## src/rtl/dma_pkg.sv

```systemverilog
// Shared types and widths for the DMA read scheduler.
package dma_pkg;

   // Host read channel works in 64-byte cache lines addressed by byte address >> 6.
   localparam int LINE_ADDR_W = 42;
   localparam int LINE_W      = 512;

   typedef enum logic [1:0] {
      ST_IDLE,
      ST_ISSUE,
      ST_DRAIN,
      ST_DONE
   } state_t;

endpackage

```

## src/rtl/dma_rd_sched_credit_counter.sv

```systemverilog
// Up/down counter tracking read requests in flight.
module credit_counter #(
   parameter int MAX_COUNT = 16,
   parameter int CNT_W     = $clog2(MAX_COUNT) + 1
) (
   input  logic             clk,
   input  logic             rst,
   input  logic             i_inc,
   input  logic             i_dec,
   output logic [CNT_W-1:0] o_count
);

   logic [CNT_W-1:0] r_count;

   // Count up on a new request, down on an accepted response, hold when both happen together.
   always_ff @(posedge clk or negedge rst) begin
      if (!rst) begin
         r_count <= '0;
      end else if (i_inc && !i_dec) begin
         r_count <= r_count + CNT_W'(1);
      end else if (!i_inc && i_dec) begin
         r_count <= r_count - CNT_W'(1);
      end
   end

   assign o_count = r_count;

endmodule

```

## src/rtl/dma_rd_sched.sv

```systemverilog
// Issues a run of cache-line read requests to the host, limits requests in flight,
// and forwards returned lines (in any order) one cycle after they arrive.
module dma_rd_sched
   import dma_pkg::*;
#(
   parameter int MAX_OUTSTANDING = 16,
   parameter int LEN_W           = 16
) (
   input  logic                                 clk,
   input  logic                                 rst,
   input  logic [63:0]                          cfg_base_addr,
   input  logic [LEN_W-1:0]                     cfg_num_lines,
   input  logic                                 start,
   input  logic                                 abort,
   input  logic                                 c0_alm_full,
   output logic                                 rd_req_valid,
   output logic [LINE_ADDR_W-1:0]               rd_req_addr,
   output logic [LEN_W-1:0]                     rd_req_mdata,
   input  logic                                 rd_rsp_valid,
   input  logic [LEN_W-1:0]                     rd_rsp_mdata,
   input  logic [LINE_W-1:0]                    rd_rsp_data,
   output logic                                 line_valid,
   output logic [LEN_W-1:0]                     line_idx,
   output logic [LINE_W-1:0]                    line_data,
   output logic                                 busy,
   output logic                                 done,
   output logic                                 err,
   output logic [$clog2(MAX_OUTSTANDING):0]     outstanding
);

   localparam int CNT_W = $clog2(MAX_OUTSTANDING) + 1;
   localparam logic [CNT_W-1:0] MAX_CNT = CNT_W'(MAX_OUTSTANDING);

   state_t                 r_state;
   state_t                 w_next;
   logic [LINE_ADDR_W-1:0] r_base_line;
   logic [LEN_W-1:0]       r_num_lines;
   logic [LEN_W-1:0]       r_idx;
   logic                   r_req_valid;
   logic [LINE_ADDR_W-1:0] r_req_addr;
   logic [LEN_W-1:0]       r_req_mdata;
   logic                   r_line_valid;
   logic [LEN_W-1:0]       r_line_idx;
   logic [LINE_W-1:0]      r_line_data;
   logic                   r_err;
   logic                   w_issue;
   logic                   w_start_ok;
   logic                   w_rsp_ok;
   logic                   w_stray;
   logic [CNT_W-1:0]       w_outstanding;
   logic                   w_unused;

   // Only the cache-line part of the byte address is meaningful to the host channel.
   assign w_unused = ^{cfg_base_addr[63:48], cfg_base_addr[5:0]};

   assign w_start_ok = start && ((r_state == ST_IDLE) || (r_state == ST_DONE));
   assign w_rsp_ok   = rd_rsp_valid && (w_outstanding != '0);
   assign w_stray    = rd_rsp_valid && (w_outstanding == '0);

   credit_counter #(
      .MAX_COUNT (MAX_OUTSTANDING),
      .CNT_W     (CNT_W)
   ) u_credit (
      .clk     (clk),
      .rst     (rst),
      .i_inc   (w_issue),
      .i_dec   (w_rsp_ok),
      .o_count (w_outstanding)
   );

   // State register.
   always_ff @(posedge clk or negedge rst) begin
      if (!rst) begin
         r_state <= ST_IDLE;
      end else begin
         r_state <= w_next;
      end
   end

   // Next-state and issue decision; abort or back-pressure blocks the request in the same cycle.
   always_comb begin
      w_next  = r_state;
      w_issue = 1'b0;
      case (r_state)
         ST_IDLE, ST_DONE: begin
            if (start) begin
               w_next = ST_ISSUE;
            end
         end
         ST_ISSUE: begin
            w_issue = !abort && !c0_alm_full && (w_outstanding < MAX_CNT) &&
                      (r_idx < r_num_lines);
            if (abort) begin
               w_next = ST_DRAIN;
            end else if (r_num_lines == '0) begin
               w_next = ST_DONE;
            end else if (w_issue && (r_idx == (r_num_lines - LEN_W'(1)))) begin
               w_next = ST_DRAIN;
            end
         end
         ST_DRAIN: begin
            if ((w_outstanding == '0) && !rd_rsp_valid) begin
               w_next = ST_DONE;
            end
         end
         default: begin
            w_next = ST_IDLE;
         end
      endcase
   end

   // Job latch, request registers, response forwarding and sticky error.
   always_ff @(posedge clk or negedge rst) begin
      if (!rst) begin
         r_base_line  <= '0;
         r_num_lines  <= '0;
         r_idx        <= '0;
         r_req_valid  <= 1'b0;
         r_req_addr   <= '0;
         r_req_mdata  <= '0;
         r_line_valid <= 1'b0;
         r_line_idx   <= '0;
         r_line_data  <= '0;
         r_err        <= 1'b0;
      end else begin
         r_req_valid <= w_issue;
         if (w_start_ok) begin
            r_base_line <= cfg_base_addr[47:6];
            r_num_lines <= cfg_num_lines;
            r_idx       <= '0;
         end else if (w_issue) begin
            r_req_addr  <= r_base_line + LINE_ADDR_W'(r_idx);
            r_req_mdata <= r_idx;
            r_idx       <= r_idx + LEN_W'(1);
         end
         r_line_valid <= w_rsp_ok;
         if (w_rsp_ok) begin
            r_line_idx  <= rd_rsp_mdata;
            r_line_data <= rd_rsp_data;
         end
         if (w_stray) begin
            r_err <= 1'b1;
         end else if (w_start_ok) begin
            r_err <= 1'b0;
         end
      end
   end

   assign rd_req_valid = r_req_valid;
   assign rd_req_addr  = r_req_addr;
   assign rd_req_mdata = r_req_mdata;
   assign line_valid   = r_line_valid;
   assign line_idx     = r_line_idx;
   assign line_data    = r_line_data;
   assign busy         = (r_state == ST_ISSUE) || (r_state == ST_DRAIN);
   assign done         = (r_state == ST_DONE);
   assign err          = r_err;
   assign outstanding  = w_outstanding;

endmodule

```

## config.mk

```make
export PLATFORM = ihp-sg13g2
export DESIGN_NAME = dma_rd_sched
export DESIGN_NICKNAME = d
export VERILOG_FILES = /design/src/rtl/dma_pkg.sv /design/src/rtl/dma_rd_sched_credit_counter.sv /design/src/rtl/dma_rd_sched.sv
export SDC_FILE = /design/constraint.sdc
export NUM_CORES = 1
export LEC_CHECK = 0
export BUFFER_PORTS_ARGS = -buffer_cell sg13g2_buf_2
export CAP_MARGIN = 20
export CORE_AREA = 20 20 394 397
export DETAILED_ROUTE_END_ITERATION = 16
export DIE_AREA = 0 0 414 417
export SETUP_SLACK_MARGIN = 0.15
export SYNTH_ARGS = -nofsm -noshare
export SYNTH_HDL_FRONTEND = slang
export SYNTH_SLANG_ARGS = --single-unit
export TNS_END_PERCENT = 20
```

## constraint.sdc

```tcl
create_clock -name clk -period 2.4 [get_ports clk]
set_input_delay 0.12 -clock clk [delete_from_list [all_inputs] [get_ports clk]]
set_output_delay 0.12 -clock clk [all_outputs]
set_load 0.1 [all_outputs]
```

==> results of run 1 <==
[timing repair]
action	in CTS	in global routing
hold buffers	589	10
endpoints found under the hold margin	590	14
setup buffers	0	4
setup endpoints to repair	0	30
gates resized for setup	0	2
[cells by family (layout without fill, tap and decap cells)]
logic type | after synthesis | in the layout | synth area share, %
xor gates and xnor gates | 57 | 57 | 1.579
and+or+nand+nor | 393 | 393 | 7.262
other | 0 | 3 | 0
DFF | 670 | 670 | 62.65
muxes | 582 | 582 | 20.16
buffers and inverters | 225 | 2242 | 5.285
AOI/OAI and AO/OA | 164 | 164 | 3.071
[sequential cells by signal, summed over array words and instances, names as in the netlist]
register,flops
line_idx,16
rd_req_addr,42
r_num_lines,16
line_data,512
r_base_line,42
u_credit.o_count,5
rd_req_mdata,16
err,1
r_idx,16
rd_req_valid,1
r_state,2
line_valid,1
[worst paths after layout]
| path | endpoint | slack [ns] | cells past startpoint |
|---|---|---|---|
| worst max-delay path | rd_req_addr[37] | 0.28 | 11 |
| worst min-delay path | rd_req_addr[7] | 0.28 | 2 |
| worst max register to register | rd_req_addr[37] | 0.28 | 11 |
| worst min register to register | rd_req_addr[7] | 0.28 | 2 |
| max in group asynchronous | line_data[383] | 1.29 | 5 |
| min in group asynchronous | r_base_line[39] | 0.29 | 2 |
[cell usage after synthesis (all sizes together)]
library cell | n | area (sq um)
dfrbpq | 670 | 32820
mux2 | 582 | 10560
buf | 191 | 2578
nand2 | 108 | 798.3
o21ai | 104 | 943.5
nand3 | 50 | 453.6
nor2 | 47 | 344.7
and3 | 39 | 495.3
xnor2 | 36 | 522.5
inv | 34 | 190.5
a21oi | 32 | 312.1
or4 | 30 | 435.5
nand4 | 21 | 228.6
xor2 | 21 | 304.8
nand2b | 17 | 154.2
nor3 | 17 | 161.5
and2 | 13 | 119.8
a22oi | 12 | 130.2
a221oi | 11 | 159.7
or2 | 11 | 99.79
nor4 | 10 | 152.4
nor2b | 9 | 81.65
and4 | 7 | 101.6
nand3b | 7 | 88.91
or3 | 7 | 88.91
a21o | 5 | 63.50
[stage by stage]
| step | cells | total power (uW) | utilization [%] |
|---|---|---|---|
| floorplan | 2091 | 34180 | - |
| global placement | 3390 | 38150 | 45.05 |
| detailed placement | 3390 | 38230 | 45.05 |
| CTS | 4094 | 49170 | 55.61 |
| global route | 4111 | 50670 | 55.76 |
| finish | 4111 | 49370 | 55.76 |
[layer usage]
metal | up-vias | wire length, um | GRT usage (%)
Metal4 | 26 | 5022 | 0.4564
Metal2 | 12132 | 90850 | 30.42
Metal3 | 610 | 80580 | 20.93
Metal1 | 11886 | - | -
Metal5 | - | 239 | 0
[area by class of cell]
| class | count | area (sq um) |
|---|---|---|
| fillers | 6832 | 61820 |
| flip-flops and latches | 670 | 32820 |
| repair buffers | 2093 | 22960 |
| multi-input cells | 1196 | 16800 |
| clock buffers | 113 | 5126 |
| inverters | 34 | 190.5 |
| diodes | 3 | 16.33 |
| clock inverters | 2 | 10.89 |
[critical path: stages, from the launching register on]
cell      delay [ns]
dfrbpq_1        0.25
a21oi_1         0.10
a221oi_1        0.31
o21ai_1         0.23
a21oi_2         0.18
or3_1           0.18
a221oi_1        0.11
buf_8           0.12
buf_1           0.12
buf_2           0.13
or4_1           0.21
nand4_1         0.05
[power by group through the flow]
| stage | combinational (uW) | clock, uW | sequential [uW] |
|---|---|---|---|
| after floorplan | 4500 | 0 | 29700 |
| after global placement | 17300 | 0 | 20900 |
| after detailed placement | 17300 | 0 | 20900 |
| after CTS | 18000 | 10300 | 20900 |
| after global routing | 18700 | 10800 | 21200 |
| final | 18100 | 10300 | 20900 |
[placed cells by master, fill, tap and decap left out, drive strengths merged, types with 11 or more instances in the layout]
cell,n
nand2,108
nand2b,17
inv,36
nand3,50
nand4,21
and2,13
and3,39
a21oi,32
dfrbpq,670
or2,11
a22oi,12
or4,30
mux2,582
nor2,47
xnor2,36
nor3,17
a221oi,11
buf,1607
o21ai,104
xor2,21
dlygate4sd3,599
==> impl_metrics.tcl, run 1 <==
set metrics [dict create \
    status "complete, but fails checks" \
    violations "fanout limit" \
    io_buffer_count 1187 \
    drv_fanout 1 \
    ir_drop_v 0.01723 \
    avgSynthCellArea_sq_um 25.06 \
    synth_seq_cells 670 \
    setup_viol 0 \
    leakage_uw 4.677 \
    dieArea_sq_um 172600 \
    power_frac_clock_pct 20.9 \
    drtAntennaViolNets 0 \
    hp-start "rd_req_addr[7]" \
    ioPinCount 1210 \
    comb_power_share_pct 36.6 \
    cts_tree "done" \
    drv_cap 0 \
    seq_area_frac_synth_pct 62.65 \
    fin_crit_sh_pct 88.46 \
    slew_headroom_pct 84.38 \
    drcViolationCount 0 \
    fin_area_sq_um 77930 \
    drt_iter0_drc 1303 \
    place_area_sq_um 62960 \
    initial_utilization_pct 37.49 \
    rsz0062_at_grt "yes" \
    row_count 99 \
    clkTransAtPathRegs_ns 0.02 \
    routed_via_density 5.997 \
    finalNetCount 4710 \
    skew_ns 0.06775 \
    grt_pass1_wl_um 239000 \
    grt_max_degree 17 \
    die_x_um 414 \
    gr-total-overflow 0 \
    tap_cells 0 \
    clock_latency_ns 0.39 \
    yosysUniqueCellTypes 38 \
    cts-root-buf "buf_16" \
    hp-class "flop to flop" \
    finalMaxSlewViolations 0 \
    detail_route.wl_per_cell_um 42.98 \
    swShare_pct 37.06 \
    hpwl_um 137600 \
    hold_slack_ns 0.2807 \
    htreeDepth 4 \
    power.internal_uw 31070 \
    timing.rr.start "r_base_line[2]" \
    tns_ns 0 \
    clock_sinks 670 \
    grt_util_all_layers_pct 12.71 \
    synthCells 2091 \
    core-area_sq_um 139700 \
    path_class "flop to flop" \
    synth_nets 2705 \
    drtPass1Iterations 5 \
    place_congestion 0.6770 \
    area_delta_synth_final_pct 48.74 \
    crit_path_end_kind "flop" \
    max_freq_mhz 471.0 \
    grt_pass1_vias 26028 \
    yosysWarnings 1 \
    setup.worst_path.start "r_base_line[2]" \
    seqPwrFrac_pct 42.4 \
    worst_slew_pin_slew_ns 0.3918 \
    drive_gt1_share_pct 32.94 \
    fin_ws_ns 0.2771 \
    dr_total_vias 24654 \
    hold_viol 0 \
    netlist_area_sq_um 52390 \
    worstPathArrival_ns 2.39 \
    clock_path_buffers 3 \
    dieHeight_um 417 \
    wirelength_um 176700 \
    antenna_found_initial 12 \
    period_needed_ns 2.123 \
    cp-start-kind "flop" \
    p_switching_uw 18300 \
    cp_max_fo 8 \
    preCtsSetupSlack_ns 0.2557 \
    cts_buffers 101 \
    cp.required_ns 2.67 \
    power_density_nw_per_um2 633.6 \
]
No activity file was read; power rests on OpenSTA's default activity.
==> inputs of run 2 (changes only) <==
ABC_AREA = 1   (was default)
CORE_AREA = 20 20 395 398   (was 20 20 394 397)
DIE_AREA = 0 0 415 418   (was 0 0 414 417)
==> run 2 against run 1 <==
The run still ends with fanout limit unresolved. Via count shrank 2.4%. Worst hold slack worse by 0.20 ns. Register-to-register slack got worse by 0.096 ns. Largest cell class unchanged.
==> impl_metrics.tcl, run 2 <==
set metrics [dict create \
    cp_top_family "simple AND/OR/NAND/NOR gates" \
    tap_cells 0 \
    synth_nets 2629 \
    power_uw 49520 \
    core-area_sq_um 140100 \
    place_congestion 0.6416 \
    path_class "flop to flop" \
    synthFlopType "dfrbpq_1" \
    hold_viol 0 \
    finalMaxSlewViolations 0 \
    crit_path_end "r_state[0]" \
    fin_ws_ns 0.1806 \
    ir_drop_v 0.01345 \
    r2r_slack_ns 0.18 \
    drt_iter0_drc 1507 \
    status "complete, but fails checks" \
    crit_buf_inv 4 \
    worst_slew_pin_slew_ns 0.5816 \
    reg2reg_to "r_state[0]" \
    dr_total_vias 24054 \
    post-synth-top-count-cell "dfrbpq_1" \
    drtAntennaViolNets 0 \
    hp-class "primary input to flop" \
    regArea_sq_um 32830 \
    rsz0062_at_grt "yes" \
    utilization_pct 54.70 \
    fin_crit_sh_pct 92.48 \
    final_common_cell "buf_2" \
    hpwl_um 138600 \
    hold_slack_ns 0.08268 \
    clock_sinks 670 \
    routed_via_density 5.885 \
    ff2ff_path_depth 20 \
    violations "fanout limit" \
    leakage_uw 4.779 \
    grt_max_degree 17 \
    io_buffer_count 1187 \
    grt_pass1_vias 24790 \
    cp-start-kind "flop" \
    max_freq_mhz 450.6 \
    cts_tree "done" \
    cts-root-buf "buf_16" \
    synth_top_area_share_pct 66.14 \
    drive_gt1_share_pct 34.54 \
    htreeDepth 4 \
    setup.worst_path.start "r_num_lines[1]" \
    clkTransAtPathRegs_ns 0.03 \
    largest_reg_flops 512 \
    multi_input_area_sq_um 15340 \
    layout_common_cells "buf_2, dfrbpq_1, dlygate4sd3_1, mux2_1, buf_1" \
    wirelength_um 177800 \
    seq_area_frac_synth_pct 66.14 \
    crit_chain "nor2_2 > nand3_1 > nor2_2 > inv_2 > nor4_2 > nor2b_2 > inv_2 > nor2_2 > inv_2 > nor2_2 > inv_2 > nor2_2 > nand2b_2 > xnor2_1 > nand4_1 > nor4_2 > nand3_1 > nand2_2 > nand3_1 > o21ai_1" \
    cp_max_fo 5 \
    finalNetCount 4685 \
    dp.cells 3346 \
    cp.depth 20 \
    initial_utilization_pct 35.42 \
    antenna_found_initial 5 \
    cp.required_ns 2.61 \
    worstPathArrival_ns 2.42 \
    area_delta_synth_final_pct 54.43 \
    netlist_area_sq_um 49630 \
    critical-path-max-stage-delay_ns 0.20 \
    row_count 99 \
    drv_cap 0 \
    crit_path_end_kind "flop" \
    clock_path_buffers 3 \
    cts_buffers 101 \
    num-fill-cells 6888 \
    ioPinCount 1210 \
    fin_cells 4087 \
    slew_headroom_pct 76.81 \
    grt_pass1_wl_um 239000 \
    drv_fanout 1 \
    cp_common_cell "nor2_2" \
    dieHeight_um 418 \
    drtPass1Iterations 5 \
    critPathSlowestCell "dfrbpq_2" \
    dieArea_sq_um 173500 \
    yosysWarnings 1 \
    synthTopCellsByArea "dfrbpq_1, mux2_1, nand2_1" \
    detail_route.wl_per_cell_um 43.50 \
    period_needed_ns 2.219 \
    clock_latency_ns 0.35 \
    preCtsSetupSlack_ns 0.04502 \
    die_x_um 415 \
    setup_viol 0 \
    gr-total-overflow 0 \
    synth_top_area_cell "dfrbpq_1" \
    synth_top_cells_by_count "dfrbpq_1, mux2_1, nand2_1" \
    skew_ns 0.01562 \
    yosysUniqueCellTypes 33 \
    synthCells 2015 \
    avgSynthCellArea_sq_um 24.63 \
    drcViolationCount 0 \
    timing.rr.start "r_num_lines[1]" \
    power_density_nw_per_um2 646.1 \
    grt_util_all_layers_pct 12.70 \
    synth_seq_cells 670 \
]
[run 2: kinds of logic (layout without fill, tap and decap cells)]
kind of cell / after synthesis / after routing / share of synthesized area, %
DFF: 670 / 670 / 66.14
muxes: 556 / 556 / 20.33
and+or+nand+nor: 373 / 373 / 6.234
buffers and inverters: 219 / 2286 / 3.071
AOI/OAI and AO/OA: 145 / 145 / 2.709
xor gates and xnor gates: 52 / 52 / 1.521
other: 0 / 5 / 0
[run 2: metal layers]
| layer | wire (um) | vias to the layer above | GRT usage, % |
|---|---|---|---|
| Metal2 | 91650 | 11767 | 30.90 |
| Metal1 | - | 11563 | - |
| Metal4 | 8639 | 8 | 1.258 |
| Metal5 | 42 | - | 0 |
| Metal3 | 77470 | 716 | 19.77 |
[run 2: layout make-up]
type	count	share of cell area (%)
Sequential cell	670	42.84
Timing Repair Buffer	2071	29.67
Multi-Input combinational cell	1126	20.02
Clock buffer	113	6.688
Inverter	101	0.7339
Antenna cell	5	0.03551
Clock inverter	1	0.009470
[run 2: report_power, final]
group          switching, uW  total (uW)  internal [uW]
clock network           3500       10300           6830
registers               1410       20800          19300
logic                  13600       18400           4800
[run 2: what timing repair did]
action,in CTS,in global routing
gates resized for setup,1,24
hold buffers,587,0
hold endpoints to repair,587,0
endpoints found under the setup margin,12,70
pin swaps,3,20
gates cloned,0,0
setup buffers,9,26
[run 2: how the worst min path moves through the flow]
stage / endpoint / start / depth (start not counted)
after floorplan: err / rst / 0
after global placement: rd_req_addr[5] / rd_req_addr[5] / 2
after detailed placement: rd_req_mdata[9] / rd_req_mdata[9] / 2
after CTS: r_state[0] / abort / 4
after global routing: r_state[0] / abort / 4
final: r_state[0] / abort / 4
[run 2: through the flow]
step	TNS (ns)	instance area, sq um
2_1_floorplan	0	49630
3_3_place_gp	0	61520
3_5_place_dp	0	61520
4_1_cts	0	76330
5_1_grt	-0.01282	76640
6_report	0	76640
[run 2: worst min-delay path, cell delays in order]
cell	delay (ns)
buf_2	0.09
nand2_1	0.06
nand2_1	0.05
o21ai_1	0.06
==> inputs of run 3 (changes only) <==
PLACE_DENSITY_LB_ADDON = 0.15   (was default)
==> run 3 against run 2 <==
Sequential power is essentially flat. Clock power is essentially flat. Via count is essentially flat. Largest power group unchanged. Critical path type unchanged. First-iteration DRC count shrank 12%. The flow still finishes with violations (fanout limit). Critical endpoint is now rd_req_addr[38].
==> impl_metrics.tcl, run 3 (synthesis gave the netlist of run 2 again) <==
set metrics [dict create \
    status "complete, but fails checks" \
    violations "fanout limit" \
    wirelength_um 177900 \
    drive_gt1_share_pct 35.32 \
    slew_headroom_pct 86.36 \
    multi_input_area_sq_um 15390 \
    ir_drop_v 0.01618 \
    largest_reg_flops 512 \
    initial_utilization_pct 35.42 \
    path_class "flop to flop" \
    period_needed_ns 2.251 \
    setup_viol 0 \
    finalNetCount 4694 \
    cts-root-buf "buf_16" \
    cp_max_fo 5 \
    leakage_uw 4.731 \
    grt_util_all_layers_pct 12.69 \
    max_freq_mhz 444.2 \
    regArea_sq_um 32830 \
    detail_route.wl_per_cell_um 43.45 \
    rsz0062_at_grt "yes" \
    final_common_cell "buf_2" \
    area_delta_synth_final_pct 55.03 \
    cp.required_ns 2.63 \
    cts_buffers 101 \
    layout_common_cells "buf_2, dfrbpq_1, dlygate4sd3_1, mux2_1, buf_1" \
    num-fill-cells 7075 \
    hpwl_um 143800 \
    grt_pass1_wl_um 240200 \
    finalMaxSlewViolations 0 \
    tap_cells 0 \
    clock_latency_ns 0.35 \
    row_count 99 \
    hp-start "start" \
    hold_viol 0 \
    antenna_found_initial 12 \
    place_congestion 0.6554 \
    fin_cells 4095 \
    htreeDepth 4 \
    drv_fanout 1 \
    dieArea_sq_um 173500 \
    fin_area_sq_um 76940 \
    cp-start-kind "flop" \
    drcViolationCount 0 \
    clock_path_buffers 3 \
    dieHeight_um 418 \
    io_buffer_count 1187 \
    gr-total-overflow 0 \
    fin_ws_ns 0.1487 \
    grt_max_degree 17 \
    dp.cells 3346 \
    setup.worst_path.start "r_idx[0]" \
    power_density_nw_per_um2 644.4 \
    drv_cap 0 \
    drtAntennaViolNets 0 \
    worstPathArrival_ns 2.48 \
    timing.rr.start "r_idx[0]" \
    core-area_sq_um 140100 \
    die_x_um 415 \
    fin_crit_sh_pct 93.80 \
    worst_slew_pin_slew_ns 0.3420 \
    dr_total_vias 24038 \
    clock_sinks 670 \
    grt_pass1_vias 25223 \
    drt_iter0_drc 1321 \
    clkTransAtPathRegs_ns 0.03 \
    preCtsSetupSlack_ns -0.02614 \
    utilization_pct 54.91 \
    drtPass1Iterations 5 \
    power_uw 49580 \
    ioPinCount 1210 \
    hp-class "primary input to flop" \
    routed_via_density 5.870 \
    cts_tree "done" \
    crit_path_end_kind "flop" \
    place_area_sq_um 61650 \
    skew_ns 0.008572 \
]
run 3: cell count changes in the layout (fill, tap and decap cells not counted), sizes merged:
cell and delta:
dlygate4sd3 +1, antennanp -1, buf +8
run 3: layer usage:
layer,wire (um),part of all wire [%],track usage [%],up-vias
Metal1,-,-,-,11569
Metal2,91040,51,30.40,11816
Metal3,80490,45,20.65,623
Metal4,5870,3.3,0.5466,30
Metal5,544,0.31,0.07624,-
run 3: power by group:
part,switching [uW],internal (uW),total [uW]
logic,13700,4860,18500
clock network,3520,6830,10400
registers,1370,19300,20700
run 3: repair_timing:
item / in CTS / in global routing
setup buffers: 8 / 35
endpoints found under the setup margin: 18 / 61
pin swaps: 2 / 26
hold endpoints to repair: 588 / 0
gates resized for setup: 1 / 42
hold buffers: 588 / 0
run 3: area by class of cell:
class / count / area share [%]
clock buffer: 113 / 6.662
inverter: 101 / 0.7311
antenna: 4 / 0.02830
multi-input combinational: 1126 / 20.01
timing repair buffer: 2080 / 29.89
clock inverter: 1 / 0.009433
sequential: 670 / 42.68
run 3: worst max-delay path: stages, from the launching register on:
cell      delay, ns
dfrbpq_2       0.21
nand2_2        0.05
o21ai_1        0.09
buf_2          0.11
nand2_2        0.05
nand3_1        0.05
nand3_1        0.10
nand2_2        0.06
nand3_1        0.11
nand2_2        0.07
nand3_1        0.10
nand2_2        0.07
nand2_2        0.05
nand2_2        0.05
nand2_2        0.05
nand2_2        0.04
nand2_2        0.05
nand2_2        0.05
nand4_1        0.16
nor3_2         0.13
buf_8          0.11
nand2_2        0.06
nor2_2         0.09
nand3_1        0.09
nand3_1        0.07
nand2_2        0.05
run 3: final timing paths:
path | cells past startpoint | to | slack, ns
max | 25 | rd_req_addr[38] | 0.15
min | 4 | r_state[0] | 0.09
max reg2reg | 25 | rd_req_addr[38] | 0.15
min reg2reg | 2 | rd_req_mdata[1] | 0.29
max in group asynchronous | 6 | line_data[493] | 1.33
min in group asynchronous | 2 | line_data[249] | 0.22
run 3: per-stage QoR:
stage,TNS (ns),hold slack [ns]
2_1_floorplan,0,0.2170
3_3_place_gp,-0.03959,0.2792
3_5_place_dp,-0.03470,0.2850
4_1_cts,0,0.002292
5_1_grt,-0.1339,0.01170
6_report,0,0.09087
